--- config.mk ---
export PLATFORM = ihp-sg13g2
export DESIGN_NAME = phase_monitor_flat
export DESIGN_NICKNAME = d
export VERILOG_FILES = /design/src/rtl/phase_monitor_if.sv /design/src/rtl/phase_monitor.sv /design/src/flat_wrapper.sv
export SDC_FILE = /design/constraint.sdc
export NUM_CORES = 1
export LEC_CHECK = 0
export BUFFER_PORTS_ARGS = -buffer_cell sg13g2_buf_2
export CORE_MARGIN = 20
export CORE_UTILIZATION = 53
export DETAILED_ROUTE_END_ITERATION = 8
export PLACE_DENSITY = 0.8
export SETUP_SLACK_MARGIN = 0.1
export SLEW_MARGIN = 20
export SYNTH_ARGS = -nofsm -noshare
export SYNTH_HDL_FRONTEND = slang
export SYNTH_SLANG_ARGS = --single-unit
--- constraint.sdc ---
create_clock -name clock -period 2.5 [get_ports clock]
set_input_delay 0.625 -clock clock [delete_from_list [all_inputs] [get_ports clock]]
set_output_delay 0.625 -clock clock [all_outputs]
set_load 0.03 [all_outputs]
--- src/rtl/phase_monitor_if.sv ---
`default_nettype none
// ----------------------------------------------------------------------------
// phase_monitor_if : phase input and status outputs of phase_monitor.
// Capture ports exist only when PHASE_MON_CAPTURE_EN is defined.  Rev 1.0
// ----------------------------------------------------------------------------
interface phase_monitor_if #(
    parameter int CNT_W = 16
);
    logic [0:7]       phase;
    logic [2:0]       ph_idx;
    logic             ph_valid;
    logic             onehot_err;
    logic             seq_err;
    logic             restart;
    logic             err_sticky;
    logic [CNT_W-1:0] loop_count;
    logic [1:0]       state;
`ifdef PHASE_MON_CAPTURE_EN
    logic [0:7]       cap_prev;
    logic [0:7]       cap_cur;

    modport master (
        output phase,
        input  ph_idx, ph_valid, onehot_err, seq_err, restart, err_sticky,
               loop_count, state, cap_prev, cap_cur
    );
    modport slave (
        input  phase,
        output ph_idx, ph_valid, onehot_err, seq_err, restart, err_sticky,
               loop_count, state, cap_prev, cap_cur
    );
`else
    modport master (
        output phase,
        input  ph_idx, ph_valid, onehot_err, seq_err, restart, err_sticky,
               loop_count, state
    );
    modport slave (
        input  phase,
        output ph_idx, ph_valid, onehot_err, seq_err, restart, err_sticky,
               loop_count, state
    );
`endif
endinterface
`default_nettype wire

--- src/rtl/phase_monitor.sv ---
`default_nettype none
// ----------------------------------------------------------------------------
// phase_monitor : decodes and checks the sequencer's one-hot phase, counts loops.
// Optional first-error capture under PHASE_MON_CAPTURE_EN.  Rev 1.0
// ----------------------------------------------------------------------------
module phase_monitor #(
    parameter int CNT_W     = 16,
    parameter int LOOP_LAST = 5
) (
    input  logic           clock,
    input  logic           reset,
    phase_monitor_if.slave bus
);
    typedef enum logic [1:0] {
        ST_WAIT = 2'd0,
        ST_INIT = 2'd1,
        ST_LOOP = 2'd2
    } state_t;

    localparam logic [2:0] LAST_IDX = 3'(LOOP_LAST - 1);

    state_t           state_q, state_d;
    logic [2:0]       ph_idx_q, ph_idx_d;
    logic             ph_valid_q, ph_valid_d;
    logic             onehot_err_q, onehot_err_d;
    logic             seq_err_q, seq_err_d;
    logic             restart_q, restart_d;
    logic             err_sticky_q, err_sticky_d;
    logic [CNT_W-1:0] loop_count_q, loop_count_d;

    logic [3:0]       w_ones;
    logic [2:0]       w_idx;
    logic             w_valid;
    logic             w_succ_ok;

    always_comb begin
        w_ones = '0;
        w_idx  = '0;
        for (int i = 0; i < 8; i++) begin
            w_ones = w_ones + {3'd0, bus.phase[i]};
            if (bus.phase[i]) w_idx = 3'(i);
        end
        w_valid = (w_ones == 4'd1);
    end

    // ph_idx_q / ph_valid_q double as the previous-sample history.
    assign w_succ_ok = ((ph_idx_q < LAST_IDX) && (w_idx == ph_idx_q + 3'd1)) ||
                       ((ph_idx_q == LAST_IDX) && (w_idx == 3'd1));

    always_comb begin
        state_d      = state_q;
        ph_idx_d     = 3'd0;
        ph_valid_d   = w_valid;
        onehot_err_d = 1'b0;
        seq_err_d    = 1'b0;
        restart_d    = 1'b0;
        loop_count_d = loop_count_q;

        if (!w_valid) begin
            onehot_err_d = 1'b1;
            state_d      = ST_WAIT;
        end else begin
            ph_idx_d  = w_idx;
            restart_d = (w_idx == 3'd0) && ph_valid_q && (ph_idx_q != 3'd0);
            case (state_q)
                ST_WAIT: begin
                    if (w_idx == 3'd0) state_d = ST_INIT;
                end
                ST_INIT: begin
                    if (w_idx == 3'd1) begin
                        state_d = ST_LOOP;
                    end else if (w_idx != 3'd0) begin
                        seq_err_d = 1'b1;
                        state_d   = ST_WAIT;
                    end
                end
                ST_LOOP: begin
                    if (w_idx == 3'd0) begin
                        state_d = ST_INIT;
                    end else if (w_succ_ok) begin
                        if (ph_idx_q == LAST_IDX) loop_count_d = loop_count_q + 1'b1;
                    end else begin
                        seq_err_d = 1'b1;
                        state_d   = ST_WAIT;
                    end
                end
                default: state_d = ST_WAIT;
            endcase
        end

        err_sticky_d = err_sticky_q | onehot_err_d | seq_err_d;
    end

    always_ff @(posedge clock or negedge reset) begin
        if (!reset) begin
            state_q      <= ST_WAIT;
            ph_idx_q     <= '0;
            ph_valid_q   <= 1'b0;
            onehot_err_q <= 1'b0;
            seq_err_q    <= 1'b0;
            restart_q    <= 1'b0;
            err_sticky_q <= 1'b0;
            loop_count_q <= '0;
        end else begin
            state_q      <= state_d;
            ph_idx_q     <= ph_idx_d;
            ph_valid_q   <= ph_valid_d;
            onehot_err_q <= onehot_err_d;
            seq_err_q    <= seq_err_d;
            restart_q    <= restart_d;
            err_sticky_q <= err_sticky_d;
            loop_count_q <= loop_count_d;
        end
    end

    assign bus.state      = state_q;
    assign bus.ph_idx     = ph_idx_q;
    assign bus.ph_valid   = ph_valid_q;
    assign bus.onehot_err = onehot_err_q;
    assign bus.seq_err    = seq_err_q;
    assign bus.restart    = restart_q;
    assign bus.err_sticky = err_sticky_q;
    assign bus.loop_count = loop_count_q;

`ifdef PHASE_MON_CAPTURE_EN
    logic [0:7] prev_raw_q;
    logic [0:7] cap_prev_q, cap_prev_d;
    logic [0:7] cap_cur_q, cap_cur_d;

    // Only the rising edge of err_sticky loads the capture pair.
    always_comb begin
        cap_prev_d = cap_prev_q;
        cap_cur_d  = cap_cur_q;
        if (!err_sticky_q && err_sticky_d) begin
            cap_prev_d = prev_raw_q;
            cap_cur_d  = bus.phase;
        end
    end

    always_ff @(posedge clock or negedge reset) begin
        if (!reset) begin
            prev_raw_q <= '0;
            cap_prev_q <= '0;
            cap_cur_q  <= '0;
        end else begin
            prev_raw_q <= bus.phase;
            cap_prev_q <= cap_prev_d;
            cap_cur_q  <= cap_cur_d;
        end
    end

    assign bus.cap_prev = cap_prev_q;
    assign bus.cap_cur  = cap_cur_q;
`endif
endmodule
`default_nettype wire

--- src/flat_wrapper.sv ---
// flat-port wrapper written by rule: the top's interface ports become plain ports
module phase_monitor_flat 
#(
    parameter int CNT_W     = 16,
    parameter int LOOP_LAST = 5
)
  (clock, reset, bus_phase, bus_ph_idx, bus_ph_valid, bus_onehot_err, bus_seq_err, bus_restart, bus_err_sticky, bus_loop_count, bus_state);
  phase_monitor_if #(.CNT_W(CNT_W)) bus_i ();
  input  logic clock;
  input  logic reset;
  input wire logic [$bits(bus_i.phase)-1:0] bus_phase;
  output wire logic [$bits(bus_i.ph_idx)-1:0] bus_ph_idx;
  output wire logic [$bits(bus_i.ph_valid)-1:0] bus_ph_valid;
  output wire logic [$bits(bus_i.onehot_err)-1:0] bus_onehot_err;
  output wire logic [$bits(bus_i.seq_err)-1:0] bus_seq_err;
  output wire logic [$bits(bus_i.restart)-1:0] bus_restart;
  output wire logic [$bits(bus_i.err_sticky)-1:0] bus_err_sticky;
  output wire logic [$bits(bus_i.loop_count)-1:0] bus_loop_count;
  output wire logic [$bits(bus_i.state)-1:0] bus_state;
  assign bus_i.phase = bus_phase;
  assign bus_ph_idx = bus_i.ph_idx;
  assign bus_ph_valid = bus_i.ph_valid;
  assign bus_onehot_err = bus_i.onehot_err;
  assign bus_seq_err = bus_i.seq_err;
  assign bus_restart = bus_i.restart;
  assign bus_err_sticky = bus_i.err_sticky;
  assign bus_loop_count = bus_i.loop_count;
  assign bus_state = bus_i.state;
  phase_monitor #(.CNT_W(CNT_W), .LOOP_LAST(LOOP_LAST)) u_core (.clock(clock), .reset(reset), .bus(bus_i));
endmodule
==> results.cfg, run 1 <==
[clocking]
cts.sinks = 26
clk_path_buf_depth = 2
htreeDepth = 2
postCtsResizedCells = 0
path_clk_slew_ns = 0.07
cts_made_buffers = 5
ctsHoldBuffers = 0
cts_root_buffer = buf_2
cts_setup_buffers = 0
cts_tree = built
clk_latency_ns = 0.20

[timing]
hold_viol = 0
worstMarginPinSlew_ns = 0.281
rsz0062_at_grt = no
fmax_mhz = 483
drv_slew = 0
final-setup-viol-count = 0
final.setup.tns_ns = 0
slew_headroom_pct = 88.8
fin_skew_ns = 0.00629
drv_fanout = 0
period_minus_slack_ns = 2.07
final.setup.worst_slack_ns = 0.428
finalCritPeriodShare_pct = 82.9

[final_layout]
num_antenna_cells = 0
nets = 197
final_cells = 187
final_common_cell = buf_2
n_fill_cell = 232
multiInputGateArea_sq_um = 1110
layout-drive-gt1-share_pct = 23.5
regArea_sq_um = 1270
final_cell_mix = 40 x buf_2, 26 x dfrbpq_1, 17 x nor2_1
syn_to_final_growth_pct = 15.0

[min_path]
hold_path_depth = 1
min_to = u_core.bus.loop_count[15]
hold_path_startpoint = u_core.bus.loop_count[15]
hp-class = reg2reg

[floorplanning]
die_area_sq_um = 11700
floorplan.initialDensity_pct = 56.5
rows = 17
fp.dieW_microns = 108
core-area_sq_um = 4380
die_y_microns = 108
tap-cell-count = 0
ios = 36

[drt]
vias = 1159
routedWlPerCell_microns = 25.5
drt_iter0_markers = 121
wl_metal4_microns = 164
ant_nets = 0
dr_wl_metal3_microns = 1830
metal2_length_microns = 2760
via_per_inst = 6.20
drc = 0
wl_microns = 4770
firstDrtPassIters = 4

[setup_path]
critPathMaxFanout = 7
reg2reg_depth = 7
start_kind = input pin
cp.arrival_ns = 2.15
r2r-end = u_core.bus.loop_count[12]
crit_path_frequent_cell = nand4_1
worstPathCellList = buf_2 -> nor4_2 -> nand4_1 -> a221oi_1 -> a21o_2 -> nand4_1 -> nor3_1 -> xor2_1
slowest_delay_ns = 0.27
crit_slowest_cell = nor4_2
worstSetupPathType = in2reg
worstSetupEndpointType = flop
reg2reg_setup_slack_ns = 0.90
required_ns = 2.57
r2r_start = u_core.bus.state[1]

[grt]
grt_usage_pct = 5.62
grt_max_degree = 9
grt_pass1_vias = 1194
grt_first_pass_wirelength_microns = 7480
antenna_found_initial = 0
grt_overflow = 0

[run_status]
status = complete, no violations

[synth]
ys_ff_latch = 26
synth_warnings = 1
syn_inst = 143
syn-num-nets = 153
netlist_area_sq_um = 2470
syn_area_per_cell_sq_um = 17.3
ys_types = 30
ys_seq_area_share_pct = 51.5

[placement]
io_buffers = 35
placedCellCount = 180
hpwl_microns = 3880
place_worst_setup_slack_ns = 0.228
gp_congestion = 0.538

[job]
cap_violations = 0

[pwr]
vdd_drop_max_v = 0.00186
leakagePower_nw = 107
p_per_area_nw_per_um2 = 255
-- worst max-delay path, delay by kind of cell --
kind,cells,cell delay [ns]
compound gates,2,0.32
buf+inv,1,0.09
simple gates,4,0.97
xor+xnor,1,0.14
-- worst max-delay path by stage --
stage	start	cells after the start	slack, ns	to
global placement	bus_phase[0]	8	0.39	u_core.bus.loop_count[12]
finish	bus_phase[0]	8	0.43	u_core.bus.loop_count[12]
global route	bus_phase[0]	8	0.31	u_core.bus.loop_count[12]
detailed placement	bus_phase[0]	8	0.23	u_core.bus.loop_count[12]
CTS	bus_phase[0]	8	0.44	u_core.bus.loop_count[12]
floorplan	bus_phase[0]	8	0.53	u_core.bus.loop_count[12]
-- sequential cells by signal, indices dropped and copies added (netlist names) --
signal	count
u_core.bus.err_sticky	1
u_core.bus.loop_count	16
u_core.bus.onehot_err	1
u_core.bus.ph_idx	3
u_core.bus.ph_valid	1
u_core.bus.restart	1
u_core.bus.seq_err	1
u_core.bus.state	2
-- kinds of logic (layout without fill, tap and decap cells) --
logic type             count (synthesis)  count (layout)  synth area share, %
buffers and inverters                 13              57                 3.67
AO/OA/AOI/OAI                         16              16                 7.04
flip-flops                            26              26                 51.5
XOR/XNOR                              20              20                 11.7
AND/OR/NAND/NOR                       68              68                 26.1
-- area by class of cell --
class | count | area share [%]
flip-flops and latches | 26 | 44.7
multi-input cells | 104 | 39.0
repair buffers | 39 | 12.2
inverters | 11 | 2.10
clock buffers | 5 | 1.59
clock inverters | 2 | 0.382
-- per-layer routing --
layer	global-route usage, %	share of wire [%]	vias to the layer above
Metal5	0	0.34	-
Metal4	0.0405	3.4	2
Metal3	8.13	38	38
Metal2	15.3	58	519
Metal1	-	-	600
-- report_power, final --
part           switching (W)  internal (W)
clock              0.0000821     0.0000427
combinational      0.0000305     0.0000169
sequential        0.00000215      0.000552
-- synthesized netlist by cell type, drive strengths merged --
master	n	area share (%)
inv	11	2.4
nor2b	1	0.37
nand3	7	2.6
nor4	2	1.3
nand2b	1	0.37
or4	1	0.59
nand4	5	2.2
nand3b	3	1.5
a21oi	7	2.6
a221oi	3	1.8
and4	3	1.8
or2	5	1.9
dfrbpq	26	51
a21o	2	1.1
xor2	9	5.3
a22oi	2	0.88
o21ai	2	0.73
and2	4	1.5
buf	2	1.2
or3	1	0.51
xnor2	11	6.5
nand2	6	1.8
and3	2	1.0
nor3	9	3.3
nor2	18	5.4
-- per-stage QoR --
step	hold WS (ns)	total power (W)	area (sq um)	util, %
after global routing	0.308	0.000745	2850	65.0
after floorplan	0.346	0.000590	2470	-
after CTS	0.298	0.000728	2850	65.0
after global placement	0.268	0.000611	2790	63.7
after detailed placement	0.275	0.000613	2790	63.7
final	0.293	0.000726	2850	65.0
Power figures use the tool's default switching activity.
==> run 2, diff against run 1 <==
Settings changed: ABC_AREA from default to 1, CORE_UTILIZATION 53 to 49, PLACE_DENSITY 0.8 to 0.77.
Clock period 2.5 ns to 1.8 ns, I/O delays scaled along.
==> run 2 against run 1 <==
Non-clock buffer count rose by 16. Sequential power rose by 43%. Sequential share of layout area fell by 5.1 points. Synthesized cell count rose by 20%. Total power rose by 52%. Worst setup slack got worse by 0.21 ns. Die area rose by 9.6%. Critical path type is now reg2reg.
==> results.cfg, run 2 <==
[synth]
ys_ff_latch = 26
synthTopCellsByCount = 31 x nand2_1, 26 x dfrbpq_1, 21 x inv_1, 20 x o21ai_1, 17 x xnor2_1
syn-num-nets = 182
ys_types = 24
synth_area_leaders = dfrbpq_1 48%, xnor2_1 9.3%, nand2_1 8.5%
ys_seq_area_share_pct = 48.2
syn_area_per_cell_sq_um = 15.4
yosys_most_used_dff = dfrbpq_1
synth_area_leader_cell = dfrbpq_1
netlist_area_sq_um = 2640
synth_warnings = 1
synth.top_cell.area_share_pct = 48.2
syn_inst = 172
synthMostInstantiatedCell = nand2_1

[drt]
drt_iter0_markers = 76
via_per_inst = 5.50
wl_microns = 4950
firstDrtPassIters = 4
ant_nets = 0
vias = 1265
drc = 0
routedWlPerCell_microns = 21.5

[grt]
antenna_found_initial = 0
grt_pass1_vias = 1258
grt_max_degree = 9
grt_first_pass_wirelength_microns = 7950
grt_usage_pct = 5.58
grt_overflow = 0

[job]
cap_violations = 0

[final_layout]
nets = 240
layout-drive-gt1-share_pct = 23.9
final_common_cell = buf_2
post-route-util_pct = 64.7
final_area_sq_um = 3210
syn_to_final_growth_pct = 21.6
num_antenna_cells = 0
largest_reg_flops = 16
final_cell_mix = 34 x buf_2, 31 x nand2_1, 26 x dfrbpq_1
n_fill_cell = 256

[setup_path]
r2r_start = u_core.bus.loop_count[0]
cp.arrival_ns = 1.66
required_ns = 1.88
start_kind = flop
critPathMaxFanout = 4
worstSetupEndpointType = flop
crit_start = u_core.bus.loop_count[0]
worstSetupPathType = reg2reg

[timing]
finalHoldWorstSlack_ns = 0.284
worstMarginPinSlew_ns = 0.236
drv_slew = 0
fmax_mhz = 633
period_minus_slack_ns = 1.58
slew_headroom_pct = 90.6
finalCritPeriodShare_pct = 87.8
fin_skew_ns = 0.00525
final.setup.tns_ns = 0
hold_viol = 0
final-setup-viol-count = 0
rsz0062_at_grt = yes
drv_fanout = 0

[min_path]
hp-class = reg2reg
hold_path_startpoint = u_core.bus.ph_valid

[placement]
gp_congestion = 0.542
io_buffers = 35
placed_area_sq_um = 3010
hpwl_microns = 3860

[pwr]
swShare_pct = 16.0
leakagePower_nw = 125
p_per_area_nw_per_um2 = 343
switching_power_w = 0.000176
combPwrFrac_pct = 7.5
p_seq_share_pct = 71.8
power_frac_clock_pct = 20.7
p_int_w = 0.000925
vdd_drop_max_v = 0.00230

[floorplanning]
core-area_sq_um = 4960
die_y_microns = 113
rows = 18
die_area_sq_um = 12900
fp.dieW_microns = 113
floorplan.initialDensity_pct = 53.2
ios = 36
tap-cell-count = 0

[clocking]
clk_latency_ns = 0.20
cts.sinks = 26
clk_path_buf_depth = 2
cts_root_buffer = buf_4
htreeDepth = 2
path_clk_slew_ns = 0.05
cts_made_buffers = 5
cts_tree = built

[run_status]
status = complete, no violations
-- run 2: repair_timing --
action	4_1_cts	5_1_grt
resized for setup	0	12
hold buffers	0	0
setup buffers	0	5
endpoints found under the setup margin	0	21
-- run 2: cells by family (layout without fill, tap and decap cells) --
group	after synthesis	in the layout	share of synthesized area, %
AND/OR/NAND/NOR	74	74	24.0
AO/OA/AOI/OAI	26	26	9.27
flip-flops	26	26	48.2
buffers and inverters	26	84	7.49
XOR/XNOR	20	20	11.0
-- run 2: worst paths after layout --
check | end | slack (ns) | depth (start not counted)
worst max register to register | u_core.bus.loop_count[15] | 0.22 | 11
worst min register to register | u_core.bus.restart | 0.28 | 2
worst min-delay path | u_core.bus.restart | 0.28 | 2
max in group asynchronous | u_core.bus.state[1] | 0.90 | 3
min in group asynchronous | u_core.bus.loop_count[8] | 0.47 | 1
worst max-delay path | u_core.bus.loop_count[15] | 0.22 | 11
-- run 2: critical path: stages, from the launching register on --
cell and delay (ns):
dfrbpq_1 0.24, nand2_2 0.10, nor3_2 0.12, nand4_1 0.23, nor3_2 0.19, nand4_1 0.16
buf_4 0.12, nor3_2 0.10, nand3_1 0.09, nand2_1 0.05, nand2_1 0.05, nand2_1 0.03
-- run 2: through the flow --
step / setup WS [ns] / std cells / total power [W]
final: 0.220 / 230 / 0.00110
after global routing: 0.0793 / 230 / 0.00114
after CTS: 0.138 / 225 / 0.00110
after detailed placement: -0.0249 / 218 / 0.000877
after global placement: 0.0557 / 218 / 0.000873
after floorplan: 0.223 / 172 / 0.000842
-- run 2: area by class of cell --
class	instances	area [sq um]	share of cell area, %
clock buffer	5	72.6	2.26
clock inverter	2	10.9	0.339
inverter	22	122	3.79
multi-input combinational	120	1170	36.4
sequential	26	1270	39.7
timing repair buffer	55	562	17.5
-- run 2: power by group through the flow --
stage | clock network [W] | registers (W) | logic [W]
finish | 0.000227 | 0.000790 | 0.0000825
floorplan | 0 | 0.000810 | 0.0000324
global route | 0.000255 | 0.000790 | 0.0000924
global placement | 0 | 0.000801 | 0.0000721
CTS | 0.000234 | 0.000790 | 0.0000760
detailed placement | 0 | 0.000801 | 0.0000757
-- run 2: per-layer routing --
metal	vias up	wire length (microns)	part of all wire, %	GRT usage [%]
Metal4	0	81	1.6	0
Metal1	692	-	-	-
Metal3	25	1930	39	8.04
Metal5	-	0	0	0
Metal2	548	2940	59	15.2
==> run 3, diff against run 2 <==
Settings changed: CORE_MARGIN 20 to 18.
==> run 3 against run 2 <==
Sequential share of layout area rose by 0.27 points. Global-route usage fell by 0.25 points. Routed wire length fell by 11%. Total power fell by 0.22%. Cell count fell by 0.43%. Critical path type is now in2reg. Largest cell class unchanged.
==> results.cfg, run 3 (synthesis gave the netlist of run 2 again) <==
[run_status]
status = complete, no violations

[min_path]
hold_path_startpoint = u_core.bus.ph_valid
hold_path_depth = 2
hp-class = reg2reg
min_to = u_core.bus.restart

[pwr]
combPwrFrac_pct = 7.2
power_frac_clock_pct = 20.8
p_seq_share_pct = 72.0
p_int_w = 0.000923
p_per_area_nw_per_um2 = 344
swShare_pct = 16.0
switching_power_w = 0.000175
leakagePower_nw = 143
vdd_drop_max_v = 0.00286

[grt]
grt_max_degree = 9
antenna_found_initial = 0
grt_overflow = 0
grt_usage_pct = 5.34
grt_first_pass_wirelength_microns = 7200
grt_pass1_vias = 1226

[setup_path]
reg2reg_setup_slack_ns = 0.24
start_kind = input pin
critPathMaxFanout = 8
r2r-end = u_core.bus.loop_count[15]
required_ns = 1.89
worstSetupPathType = in2reg
reg2reg_depth = 11
r2r_start = u_core.bus.loop_count[0]
worstSetupEndpointType = flop
cp.arrival_ns = 1.66

[clocking]
ctsHoldBuffers = 0
clk_path_buf_depth = 2
clk_latency_ns = 0.20
cts_root_buffer = buf_4
cts_tree = built
path_clk_slew_ns = 0.05
htreeDepth = 2
cts_made_buffers = 5
cts.sinks = 26

[placement]
gp_congestion = 0.495
placed_area_sq_um = 3010
hpwl_microns = 3490
io_buffers = 35
placedCellCount = 217

[floorplanning]
core-area_sq_um = 5240
ios = 36
tap-cell-count = 0
die_area_sq_um = 12000
floorplan.initialDensity_pct = 50.4
rows = 19
fp.dieW_microns = 109
die_y_microns = 109

[drt]
wl_metal4_microns = 39
dr_wl_metal3_microns = 1860
top_layer_used = Metal4
drt_iter0_markers = 65
vias = 1211
wl_microns = 4420
drc = 0
via_per_inst = 5.29
firstDrtPassIters = 4
ant_nets = 0
routedWlPerCell_microns = 19.3
metal2_length_microns = 2520

[final_layout]
nets = 239
num_antenna_cells = 0
layout-drive-gt1-share_pct = 24.0
regArea_sq_um = 1270
syn_to_final_growth_pct = 20.7
final_cell_mix = 35 x buf_2, 31 x nand2_1, 26 x dfrbpq_1
final_cells = 229
largest_reg_flops = 16
multiInputGateArea_sq_um = 1170
final_area_sq_um = 3190
final_common_cell = buf_2
n_fill_cell = 284
post-route-util_pct = 60.9

[timing]
fin_skew_ns = 0.00413
finalCritPeriodShare_pct = 87.7
hold_viol = 0
worstMarginPinSlew_ns = 0.239
slew_headroom_pct = 90.5
final.setup.tns_ns = 0
drv_fanout = 0
fmax_mhz = 634
rsz0062_at_grt = yes
final-setup-viol-count = 0
drv_slew = 0
period_minus_slack_ns = 1.58
finalHoldWorstSlack_ns = 0.300

[job]
cap_violations = 0
==> run 3: metal layers <==
layer / GRT usage, % / vias up
Metal4: 0 / 0
Metal3: 8.20 / 6
Metal1: - / 685
Metal5: 0 / -
Metal2: 13.9 / 520
==> run 3: per-stage QoR <==
step | power, W | setup WS, ns
2_1_floorplan | 0.000842 | 0.223
3_3_place_gp | 0.000873 | 0.0568
3_5_place_dp | 0.000875 | -0.0115
4_1_cts | 0.00110 | 0.156
5_1_grt | 0.00113 | 0.0746
6_report | 0.00110 | 0.222
==> run 3: power by group through the flow <==
stage               clock network [W]  registers [W]   logic, W
detailed placement                  0       0.000801  0.0000736
global placement                    0       0.000801  0.0000723
floorplan                           0       0.000810  0.0000324
finish                       0.000229       0.000790  0.0000788
CTS                          0.000234       0.000790  0.0000739
global route                 0.000254       0.000790  0.0000885
==> run 3: timing repair <==
| action | in CTS | in global routing |
|---|---|---|
| resized for setup | 0 | 8 |
| setup buffers | 0 | 5 |
| setup endpoints to repair | 0 | 17 |
==> run 3: area by class of cell <==
type                            count  area share (%)
Timing Repair Buffer               54            16.8
Multi-Input combinational cell    120            36.8
Sequential cell                    26            39.9
Inverter                           22            3.87
Clock inverter                      2           0.341
Clock buffer                        5            2.28
==> run 3: worst max-delay path by stage <==
stage	startpoint	to	slack, ns	cells after the start
after floorplan	bus_phase[6]	u_core.bus.loop_count[15]	0.22	11
after global placement	bus_phase[6]	u_core.bus.loop_count[5]	0.06	11
after detailed placement	bus_phase[6]	u_core.bus.loop_count[1]	-0.01	11
after global routing	bus_phase[7]	u_core.bus.loop_count[5]	0.07	11
after CTS	u_core.bus.loop_count[0]	u_core.bus.loop_count[15]	0.16	10
final	bus_phase[7]	u_core.bus.loop_count[15]	0.22	13
==> run 3: worst max-delay path, stage by stage <==
cell,delay (ns)
buf_8,0.06
xnor2_1,0.12
xnor2_1,0.14
xnor2_1,0.16
nand3_1,0.13
xnor2_1,0.13
nor2_2,0.07
nand3b_1,0.09
buf_4,0.12
buf_8,0.09
inv_1,0.03
nand2_1,0.05
nand2_1,0.03
